`config.mk`:
```
export PLATFORM = ihp-sg13g2
export DESIGN_NAME = uivid_pat_exp
export DESIGN_NICKNAME = d
export VERILOG_FILES = /design/src/rtl/uivid_pkg.sv /design/src/rtl/uivid_pat_exp.sv
export SDC_FILE = /design/constraint.sdc
export NUM_CORES = 1
export LEC_CHECK = 0
export BUFFER_PORTS_ARGS = -buffer_cell sg13g2_buf_2
export CORE_AREA = 20 20 83 86
export DETAILED_ROUTE_END_ITERATION = 12
export DIE_AREA = 0 0 103 106
export PLACE_DENSITY = 0.66
export RECOVER_POWER = 25
export SYNTH_ARGS = -nofsm -noshare
export SYNTH_HDL_FRONTEND = slang
export SYNTH_SLANG_ARGS = --single-unit
```
`constraint.sdc`:
```
create_clock -name vclk -period 0.8
set_input_delay 0.08 -clock vclk [all_inputs]
set_output_delay 0.08 -clock vclk [all_outputs]
set_load 0.05 [all_outputs]
```
`src/rtl/uivid_pkg.sv`:
```
// Shared definitions for the video stream checker: pattern mode codes,
// checker state type and the grid cell bit used by the pattern generator.
package uivid_pkg;

  localparam logic [2:0] MODE_OFF   = 3'd0;
  localparam logic [2:0] MODE_SOLID = 3'd1;
  localparam logic [2:0] MODE_GRID  = 3'd2;
  localparam logic [2:0] MODE_HRAMP = 3'd3;
  localparam logic [2:0] MODE_VRAMP = 3'd4;

  // Grid cells are 16x16 pixels: colour flips when bit 4 of x or y flips.
  localparam int GRID_BIT = 4;

  typedef enum logic {
    WAIT_VS = 1'b0,
    FRAME   = 1'b1
  } chkState_t;

endpackage

```
`src/rtl/uivid_pat_exp.sv`:
```
// Combinational expected-pixel generator. Given the pixel position and the
// pattern mode it returns the {R,G,B} value a correct source would produce.
// Unknown modes (off, 5-7) yield black; the caller decides whether to compare.
module uivid_pat_exp
  import uivid_pkg::*;
#(
  parameter int CNT_W = 12
) (
  input  logic [CNT_W-1:0] i_x,
  input  logic [CNT_W-1:0] i_y,
  input  logic [2:0]       i_mode,
  input  logic [23:0]      i_color,
  output logic [23:0]      o_pixel
);

  logic w_gridDark;
  logic w_unusedBits;

  // Only the low byte and the grid bit of each coordinate shape the pattern.
  assign w_unusedBits = ^{i_x[CNT_W-1:8], i_y[CNT_W-1:8]};

  // Select the pattern value for the current position.
  always_comb begin
    w_gridDark = i_y[GRID_BIT] ^ i_x[GRID_BIT];
    o_pixel    = 24'h000000;
    case (i_mode)
      MODE_SOLID: o_pixel = i_color;
      MODE_GRID:  o_pixel = w_gridDark ? 24'h000000 : 24'hFFFFFF;
      MODE_HRAMP: o_pixel = {3{i_x[7:0]}};
      MODE_VRAMP: o_pixel = {3{i_y[7:0]}};
      default:    o_pixel = 24'h000000;
    endcase
  end

endmodule

```
== Word-level counts from Yosys, hierarchy flattened ==
Cells that the tools add are included.

* Equality and inequality tests: 4
* Mux-type cells: 2
* Bitwise gates (word level): 1

{| class="wikitable"
|+ Operators with widths
! operator !! count
|-
| $pmux W24 S4 || 1
|-
| $mux W24 || 1
|-
| $eq A3 B2 Y1 const B || 2
|-
| $eq A3 B1 Y1 const B || 1
|-
| $eq A3 B3 Y1 const B || 1
|-
| $xor A1 B1 Y1 || 1
|}

* Register bits: 0
* Input bits: 51
* Output and inout bits: 24
* Logic and storage cells: 7

== Depth between registers and ports, before layout ==
Gate-level depths: netlist (run 1).

* Word-level depth: 3
* Depth in mapped cells: 4
* Mapped depth without buffers: 3

== Least setup slack after synthesis (run 1) ==
No wires, ideal clock.

* Path type: input-to-output
* From: in i_mode[0]
* To: out o_pixel[0]
* Arrival: 0.763 ns
* Required time: 0.720 ns
* Slack: -0.043 ns
* Cell stages on the path: 4
* Cell sequence: nor2b_2 -> buf_8 -> a22oi_1 -> nand3_1

* Longest elaborated chain between the ends: 2

{| class="wikitable"
|+ RTL lines
! item !! RTL line !! text
|-
| start: declaration || uivid_pat_exp.sv:11 || <nowiki>input logic [2:0] i_mode,</nowiki>
|-
| $eq A3 B3 Y1, or another cell as far along || uivid_pat_exp.sv:26 || <nowiki>case (i_mode)</nowiki>
|-
| $pmux W24 S4 (*) || uivid_pat_exp.sv:26 ||
|-
| end: declaration || uivid_pat_exp.sv:13 || <nowiki>output logic [23:0] o_pixel</nowiki>
|}

Mark *: on every way between the ends. The rest lies on a longest branch, timed or not.

== Worst setup path after layout (run 1) ==
* From: in i_mode[0]
* To: out o_pixel[17]

Same word-level chain as after synthesis.

==> qor.yml, run 1 <==
hp-start: "i_color[2]"
ant_nets: 0
seqCellArea_um2: 0
min_path_cells: 4
ctsHoldBuffers: 0
period_share_pct: 112
n_sequential_cell: 0
max-vdd-ir-drop_mv: 2.16
final-max-slew-violation-count: 0
path_class: "primary input to primary output"
crit_cells: 7
path_cells: "buf_16, nor2b_2, buf_8, buf_1, nand3b_1, nand3_1, buf_8"
max_slew_margin_pct: 92.2
mappedNetlistNets: 141
taps: 0
place_inst: 173
fill_cells: 200
p_int_uw: 424
crit_fanout: 8
critical_path.top_delay_family: "simple AND/OR/NAND/NOR gates"
p_comb_share_pct: 100.0
maxPowerGroup: "combinational logic"
via_per_inst: 5.34
portBuffers: 67
rsz0062_at_grt: "yes"
yosysTopAreaCell: "nand3b_1"
synth_area_um2: 992
drive_gt1_share_pct: 48.6
power.leakage_nw: 120
grt_start_max_net_pins: 9
n_clock_buffer: 0
setup_slack_ps: -97.0
period_needed_ps: 897
dp_hpwl_um: 3770
antenna_found_initial: 0
start_kind: "primary input"
dieArea_um2: 10900
seq_power_uw: 0
p_sw_uw: 348
max_slew.worst_pin.slew_ps: 195
diodes: 0
hold_viol: 0
area_delta_synth_final_pct: 146
min_path_type: "primary input to primary output"
p_per_area_nw_per_um2: 317
worstPathRequired_ps: 720
drc: 0
comb_cell_power_uw: 772
drtIter0Drc: 41
postSynthCellCount: 90
fmax_mhz: 1110
wire_per_inst_um: 25.8
drt-total-wl_um: 4680
yosys.cell_count.top_type: "nand3_1"
fin_cells: 181
yosysTopAreaCellShare_pct: 29.4
maxCapViolCount: 0
initial_utilization_pct: 26.3
yosys.cell_types.count: 14
status: "finished with violations"
ios: 75
whs_endpoint: "o_pixel[2]"
drv_fanout: 0
grt_pass1_vias: 995
drtPass1Iterations: 3
yosys-top-cells-area: "nand3b_1 29%, nand3_1 22%, a22oi_1 7.7%"
place_area_um2: 1750
switching_share_pct: 45.1
fin_area_um2: 2440
yosys_warnings: 0
setup_violations: 24
critPathMaxStageDelay_ps: 210
gp_congestion: 0.598
slowest_stage: "nor2b_2"
hold_ws_ps: 447
cp_num_buf_inv: 4
die_height_um: 106
gr-total-overflow: 0
vias: 967
track_usage_pct: 5.66
core_um2: 3770
critPathCaptureType: "primary output"
num-nets-final: 234
grt_pass1_wl_um: 7000
failed_checks: "setup timing"
power_frac_seq_pct: 0
critical_path_arrival_ps: 820
cp_common_cell: "buf_8"
syn_avg_cell_area_um2: 11.0
rows: 16
fp.dieW_um: 103
synthTopCellsByCount: "24 x nand3_1, 23 x nand3b_1, 8 x and2_1"
seq_area_frac_synth_pct: 0
[metal layers]
metal	GRT usage, %	vias up	wire length, um
Metal1	-	513	-
Metal2	17.3	444	3030
Metal3	6.98	10	1610
Metal4	0	0	32
Metal5	0	-	0
[power by group through the flow]
stage / Combinational (mW) / Clock, mW / Sequential, mW
3_5_place_dp: 0.531 / 0 / 0
5_1_grt: 0.807 / 0 / 0
4_1_cts: 0.729 / 0 / 0
3_3_place_gp: 0.521 / 0 / 0
2_1_floorplan: 0.334 / 0 / 0
[cell families after synthesis]
family	Yosys count	synth area share, %
AND/OR/NAND/NOR	69	72.0
multiplexers	3	5.49
AO/OA/AOI/OAI	8	8.57
buffers and inverters	9	12.4
XOR/XNOR	1	1.46
[metrics by stage]
step	setup TNS (ps)	utilization [%]	total power [mW]	worst slack, ps
2_1_floorplan	-734	-	0.334	-41.3
3_3_place_gp	-1290	46.3	0.521	-80.0
3_5_place_dp	-2160	46.3	0.531	-153
4_1_cts	-948	60.8	0.729	-86.6
5_1_grt	-2710	64.6	0.807	-153
6_report	-1270	64.6	0.772	-97.0
[area by class of cell]
type               count  area, um2  area share, %
repair buffers       100       1570           64.3
multi-input cells     81        869           35.7
[cell usage in the layout, fill, tap and decap left out]
master	instances
buf_2	43
buf_8	37
nand3_1	24
nand3b_1	23
buf_1	15
and2_1	8
nor2b_1	7
a22oi_1	7
buf_16	4
nor2b_2	3
mux2_1	3
nand2_1	3
nor3_1	1
o21ai_1	1
xnor2_1	1
buf_4	1
[worst min-delay path: cells and delay by family]
family / cells / cell delay, ps
buffers and inverters: 2 / 150
and+or+nand+nor: 2 / 140
[timing repair]
action                     in CTS  in global routing
gates resized for setup        63                 13
setup buffers                   7                  1
setup endpoints to repair      24                 24
pin swaps                      23                 12
[worst max-delay path by stage]
stage,from,end
finish,i_mode[0],o_pixel[17]
global route,i_mode[0],o_pixel[17]
detailed placement,i_mode[1],o_pixel[21]
global placement,i_mode[1],o_pixel[13]
CTS,i_mode[0],o_pixel[21]
floorplan,i_mode[0],o_pixel[0]
Note: power is estimated with default switching activity, not from simulation.
==> run 2, diff against run 1 <==
--- a/config.mk
+++ b/config.mk
@@ -6,11 +6,14 @@
 export NUM_CORES = 1
 export LEC_CHECK = 0
 export BUFFER_PORTS_ARGS = -buffer_cell sg13g2_buf_2
-export CORE_AREA = 20 20 83 86
+export CELL_PAD_IN_SITES_DETAIL_PLACEMENT = 0
+export CELL_PAD_IN_SITES_GLOBAL_PLACEMENT = 2
+export CORE_MARGIN = 20
+export CORE_UTILIZATION = 17
 export DETAILED_ROUTE_END_ITERATION = 12
-export DIE_AREA = 0 0 103 106
-export PLACE_DENSITY = 0.66
+export PLACE_DENSITY = 0.89
 export RECOVER_POWER = 25
+export SKIP_LAST_GASP = 1
 export SYNTH_ARGS = -nofsm -noshare
 export SYNTH_HDL_FRONTEND = slang
 export SYNTH_SLANG_ARGS = --single-unit
==> run 2 against run 1 <==
  * Largest cell class unchanged
  * Non-clock buffer count fell by 3
  * Global-route usage fell by 1.0 points
  * Die area rose by 24%
  * Setup slack improved by 35 ps
  * Final cell count fell by 1.7%
  * Sequential cell count did not move
  * Design area fell by 1.5%
  * The run still ends with setup timing unresolved
  * Hold slack got worse by 1.6 ps
  * Sequential share of layout area did not move
  * Count of clock-buffer cells in the layout did not move
  * Wire length rose by 2.3%
==> qor.yml, run 2 (same netlist as run 1, synthesis figures left out) <==
p_per_area_nw_per_um2: 314
rsz0062_at_grt: "yes"
rows: 19
drv_fanout: 0
power.leakage_nw: 223
ios: 75
fp.dieW_um: 116
final-max-slew-violation-count: 0
critPathMaxStageDelay_ps: 130
path_class: "primary input to primary output"
antenna_found_initial: 0
drc: 0
vias: 955
max_slew.worst_pin.slew_ps: 172
area_delta_synth_final_pct: 142
hold_ws_ps: 446
critical_path.top_delay_family: "buffers and inverters"
failed_checks: "setup timing"
diodes: 0
dieArea_um2: 13600
p_int_uw: 410
crit_cells: 7
finalSetupTns_ps: -626
wire_per_inst_um: 26.9
dp_hpwl_um: 3880
core_um2: 5450
ctsHoldBuffers: 0
multi_input_area_um2: 873
crit_end: "o_pixel[14]"
n_clock_buffer: 0
seqCellArea_um2: 0
portBuffers: 67
hold_viol: 0
period_share_pct: 108
die_height_um: 116
final_common_cell: "buf_2"
n_sequential_cell: 0
wl_metal2_um: 2830
metal3_wirelength_um: 1800
wl_metal4_um: 152
min_path_type: "primary input to primary output"
drive_gt1_share_pct: 51.1
comb_cell_power_uw: 754
setup_violations: 22
track_usage_pct: 4.63
critical_path_arrival_ps: 780
num-nets-final: 231
final_cell_mix: "44 x buf_2, 34 x buf_8, 24 x nand3_1"
setup_slack_ps: -62.0
switching_share_pct: 45.7
cp_num_buf_inv: 4
ant_nets: 0
p_sw_uw: 345
drtIter0Drc: 40
seq_power_uw: 0
crit_fanout: 6
critPathCaptureType: "primary output"
p_comb_share_pct: 100.0
gp_congestion: 0.611
max_slew_margin_pct: 93.2
taps: 0
slowest_stage: "a22oi_1"
fill_cells: 345
maxCapViolCount: 0
via_per_inst: 5.37
grt_pass1_vias: 941
start_kind: "primary input"
status: "finished with violations"
gr-total-overflow: 0
drtPass1Iterations: 4
grt_pass1_wl_um: 7100
drt-total-wl_um: 4780
worstPathRequired_ps: 720
max-vdd-ir-drop_mv: 1.54
initial_utilization_pct: 18.2
fmax_mhz: 1160
grt_start_max_net_pins: 9
cp-startpoint: "i_mode[0]"
power_frac_seq_pct: 0
period_needed_ps: 862
path_cells: "buf_16, nor2b_2, buf_8, a22oi_1, buf_1, nand3_1, buf_4"
maxPowerGroup: "combinational logic"
-- run 2: worst min-delay path by stage --
stage | startpoint | slack (ps) | end | cells after the start
4_1_cts | i_color[11] | 450 | o_pixel[11] | 4
6_report | i_color[2] | 450 | o_pixel[2] | 4
3_5_place_dp | i_color[17] | 470 | o_pixel[17] | 4
5_1_grt | i_color[9] | 460 | o_pixel[9] | 4
3_3_place_gp | i_color[11] | 470 | o_pixel[11] | 4
2_1_floorplan | i_color[0] | 410 | o_pixel[0] | 2
-- run 2: per-layer routing --
metal	global-route usage (%)	share of wire, %
Metal3	6.09	38
Metal5	0	0
Metal2	13.4	59
Metal4	0	3.2
-- run 2: final cells by class --
cell class / instances / area share, %
repair buffers: 97 / 63.6
multi-input cells: 81 / 36.4
-- run 2: what timing repair did --
item | in CTS | in global routing
setup buffers | 3 | 3
pin swaps | 18 | 14
gates resized for setup | 55 | 13
setup endpoints to repair | 24 | 24
-- run 2: per-stage QoR --
stage	area (um2)	utilization (%)	total power [mW]	instances	worst slack, ps
after floorplan	1010	-	0.334	90	-41.3
after global placement	1800	33.0	0.538	172	-75.7
after detailed placement	1800	33.0	0.547	172	-118
after CTS	2280	41.8	0.717	175	-64.9
after global routing	2400	44.1	0.790	178	-109
final	2400	44.1	0.755	178	-62.0
-- run 2: power groups by stage --
stage / Clock (mW) / Sequential, mW / Combinational [mW]
floorplan: 0 / 0 / 0.334
global placement: 0 / 0 / 0.538
detailed placement: 0 / 0 / 0.547
CTS: 0 / 0 / 0.717
global route: 0 / 0 / 0.790
==> run 3, diff against run 2 <==
--- a/config.mk
+++ b/config.mk
@@ -11,7 +11,7 @@
 export CORE_MARGIN = 20
 export CORE_UTILIZATION = 17
 export DETAILED_ROUTE_END_ITERATION = 12
-export PLACE_DENSITY = 0.89
+export PLACE_DENSITY_LB_ADDON = 0.1
 export RECOVER_POWER = 25
 export SKIP_LAST_GASP = 1
 export SYNTH_ARGS = -nofsm -noshare
==> run 3 against run 2 <==
  * The run still ends with setup timing unresolved
  * Global-route usage fell by 0.22 points
  * Combinational power is 0.7% lower
  * Sequential cell count unchanged
  * Total power shrank 0.68%
  * Count of clock-buffer cells in the layout stayed put
  * Die area unchanged
  * Highest routed layer unchanged
==> qor.yml, run 3 (same netlist as run 1, synthesis figures left out) <==
status: "finished with violations"
failed_checks: "setup timing"
start_kind: "primary input"
p_sw_uw: 337
post-place-ws_ps: -80.1
portBuffers: 67
fin_area_um2: 2450
critPathCaptureType: "primary output"
hold_ws_ps: 446
p_comb_share_pct: 100.0
n_sequential_cell: 0
grt_pass1_vias: 1000
drt-total-wl_um: 4630
via_per_inst: 5.28
path_class: "primary input to primary output"
die_height_um: 116
crit_end: "o_pixel[16]"
power.leakage_nw: 219
power_frac_seq_pct: 0
cp-startpoint: "i_mode[0]"
place_inst: 172
setup_violations: 11
drv_fanout: 0
grt_pass1_wl_um: 6830
track_usage_pct: 4.41
wl_metal4_um: 20
final_common_cell: "buf_2"
wire_per_inst_um: 26.2
diodes: 0
fmax_mhz: 1210
place_area_um2: 1770
min_path_type: "primary input to primary output"
num-nets-final: 230
dieArea_um2: 13600
core_um2: 5450
grt_start_max_net_pins: 9
area_delta_synth_final_pct: 147
ctsHoldBuffers: 0
final_cell_mix: "41 x buf_2, 25 x buf_8, 24 x nand3_1"
drive_gt1_share_pct: 48.6
antenna_found_initial: 0
fin_cells: 177
crit_fanout: 8
metal3_wirelength_um: 2020
dp_hpwl_um: 3940
period_needed_ps: 829
period_share_pct: 104
p_per_area_nw_per_um2: 306
max-vdd-ir-drop_mv: 3.12
fp.dieW_um: 116
switching_share_pct: 45.0
initial_utilization_pct: 18.2
drtPass1Iterations: 4
hold_viol: 0
max_slew.worst_pin.slew_ps: 166
n_clock_buffer: 0
setup_slack_ps: -28.9
drtIter0Drc: 16
p_total_uw: 750
ant_nets: 0
worstPathRequired_ps: 720
wl_metal2_um: 2590
final-max-slew-violation-count: 0
vias: 935
taps: 0
seq_power_uw: 0
maxCapViolCount: 0
maxPowerGroup: "combinational logic"
gp_congestion: 0.582
seqCellArea_um2: 0
ios: 75
gr-total-overflow: 0
rsz0062_at_grt: "yes"
drc: 0
comb_cell_power_uw: 749
p_int_uw: 412
max_slew_margin_pct: 93.4
rows: 19
critical_path_arrival_ps: 750
==> run 3: how the worst min path moves through the flow <==
| stage | startpoint | end | cells past startpoint |
|---|---|---|---|
| final | i_color[10] | o_pixel[10] | 4 |
| after global routing | i_color[22] | o_pixel[22] | 4 |
| after CTS | i_color[9] | o_pixel[9] | 4 |
| after detailed placement | i_color[9] | o_pixel[9] | 4 |
| after global placement | i_color[1] | o_pixel[1] | 4 |
| after floorplan | i_color[0] | o_pixel[0] | 2 |
==> run 3: through the flow <==
stage / TNS, ps / utilization [%]
after global placement: -1410 / 32.5
after CTS: -209 / 40.2
after global routing: -1190 / 45.0
final: -130 / 45.0
after floorplan: -734 / -
after detailed placement: -1550 / 32.5
==> run 3: metal layers <==
| metal | track usage (%) | vias up | part of all wire, % |
|---|---|---|---|
| Metal5 | 0 | - | 0 |
| Metal3 | 6.95 | 10 | 44 |
| Metal2 | 11.2 | 422 | 56 |
| Metal4 | 0 | 0 | 0.43 |
| Metal1 | - | 503 | - |
==> run 3: final cells by class <==
class,instances,area [um2]
Timing Repair Buffer,96,1580
Fill cell,355,3000
Multi-Input combinational cell,81,869
==> run 3: timing repair <==
item                       in CTS  in global routing
setup buffers                   2                  3
gates resized for setup        49                 17
pin swaps                      17                 22
setup endpoints to repair      24                 24
==> run 3: worst max-delay path, cell delays in order <==
cell,delay [ps]
buf_16,60
nor2b_2,90
buf_8,90
a22oi_1,140
nand3_1,160
buf_8,130
==> run 3: power by group through the flow <==
stage	clock network [mW]	logic [mW]	registers, mW
after CTS	0	0.691	0
after global routing	0	0.786	0
after global placement	0	0.541	0
after floorplan	0	0.334	0
after detailed placement	0	0.541	0
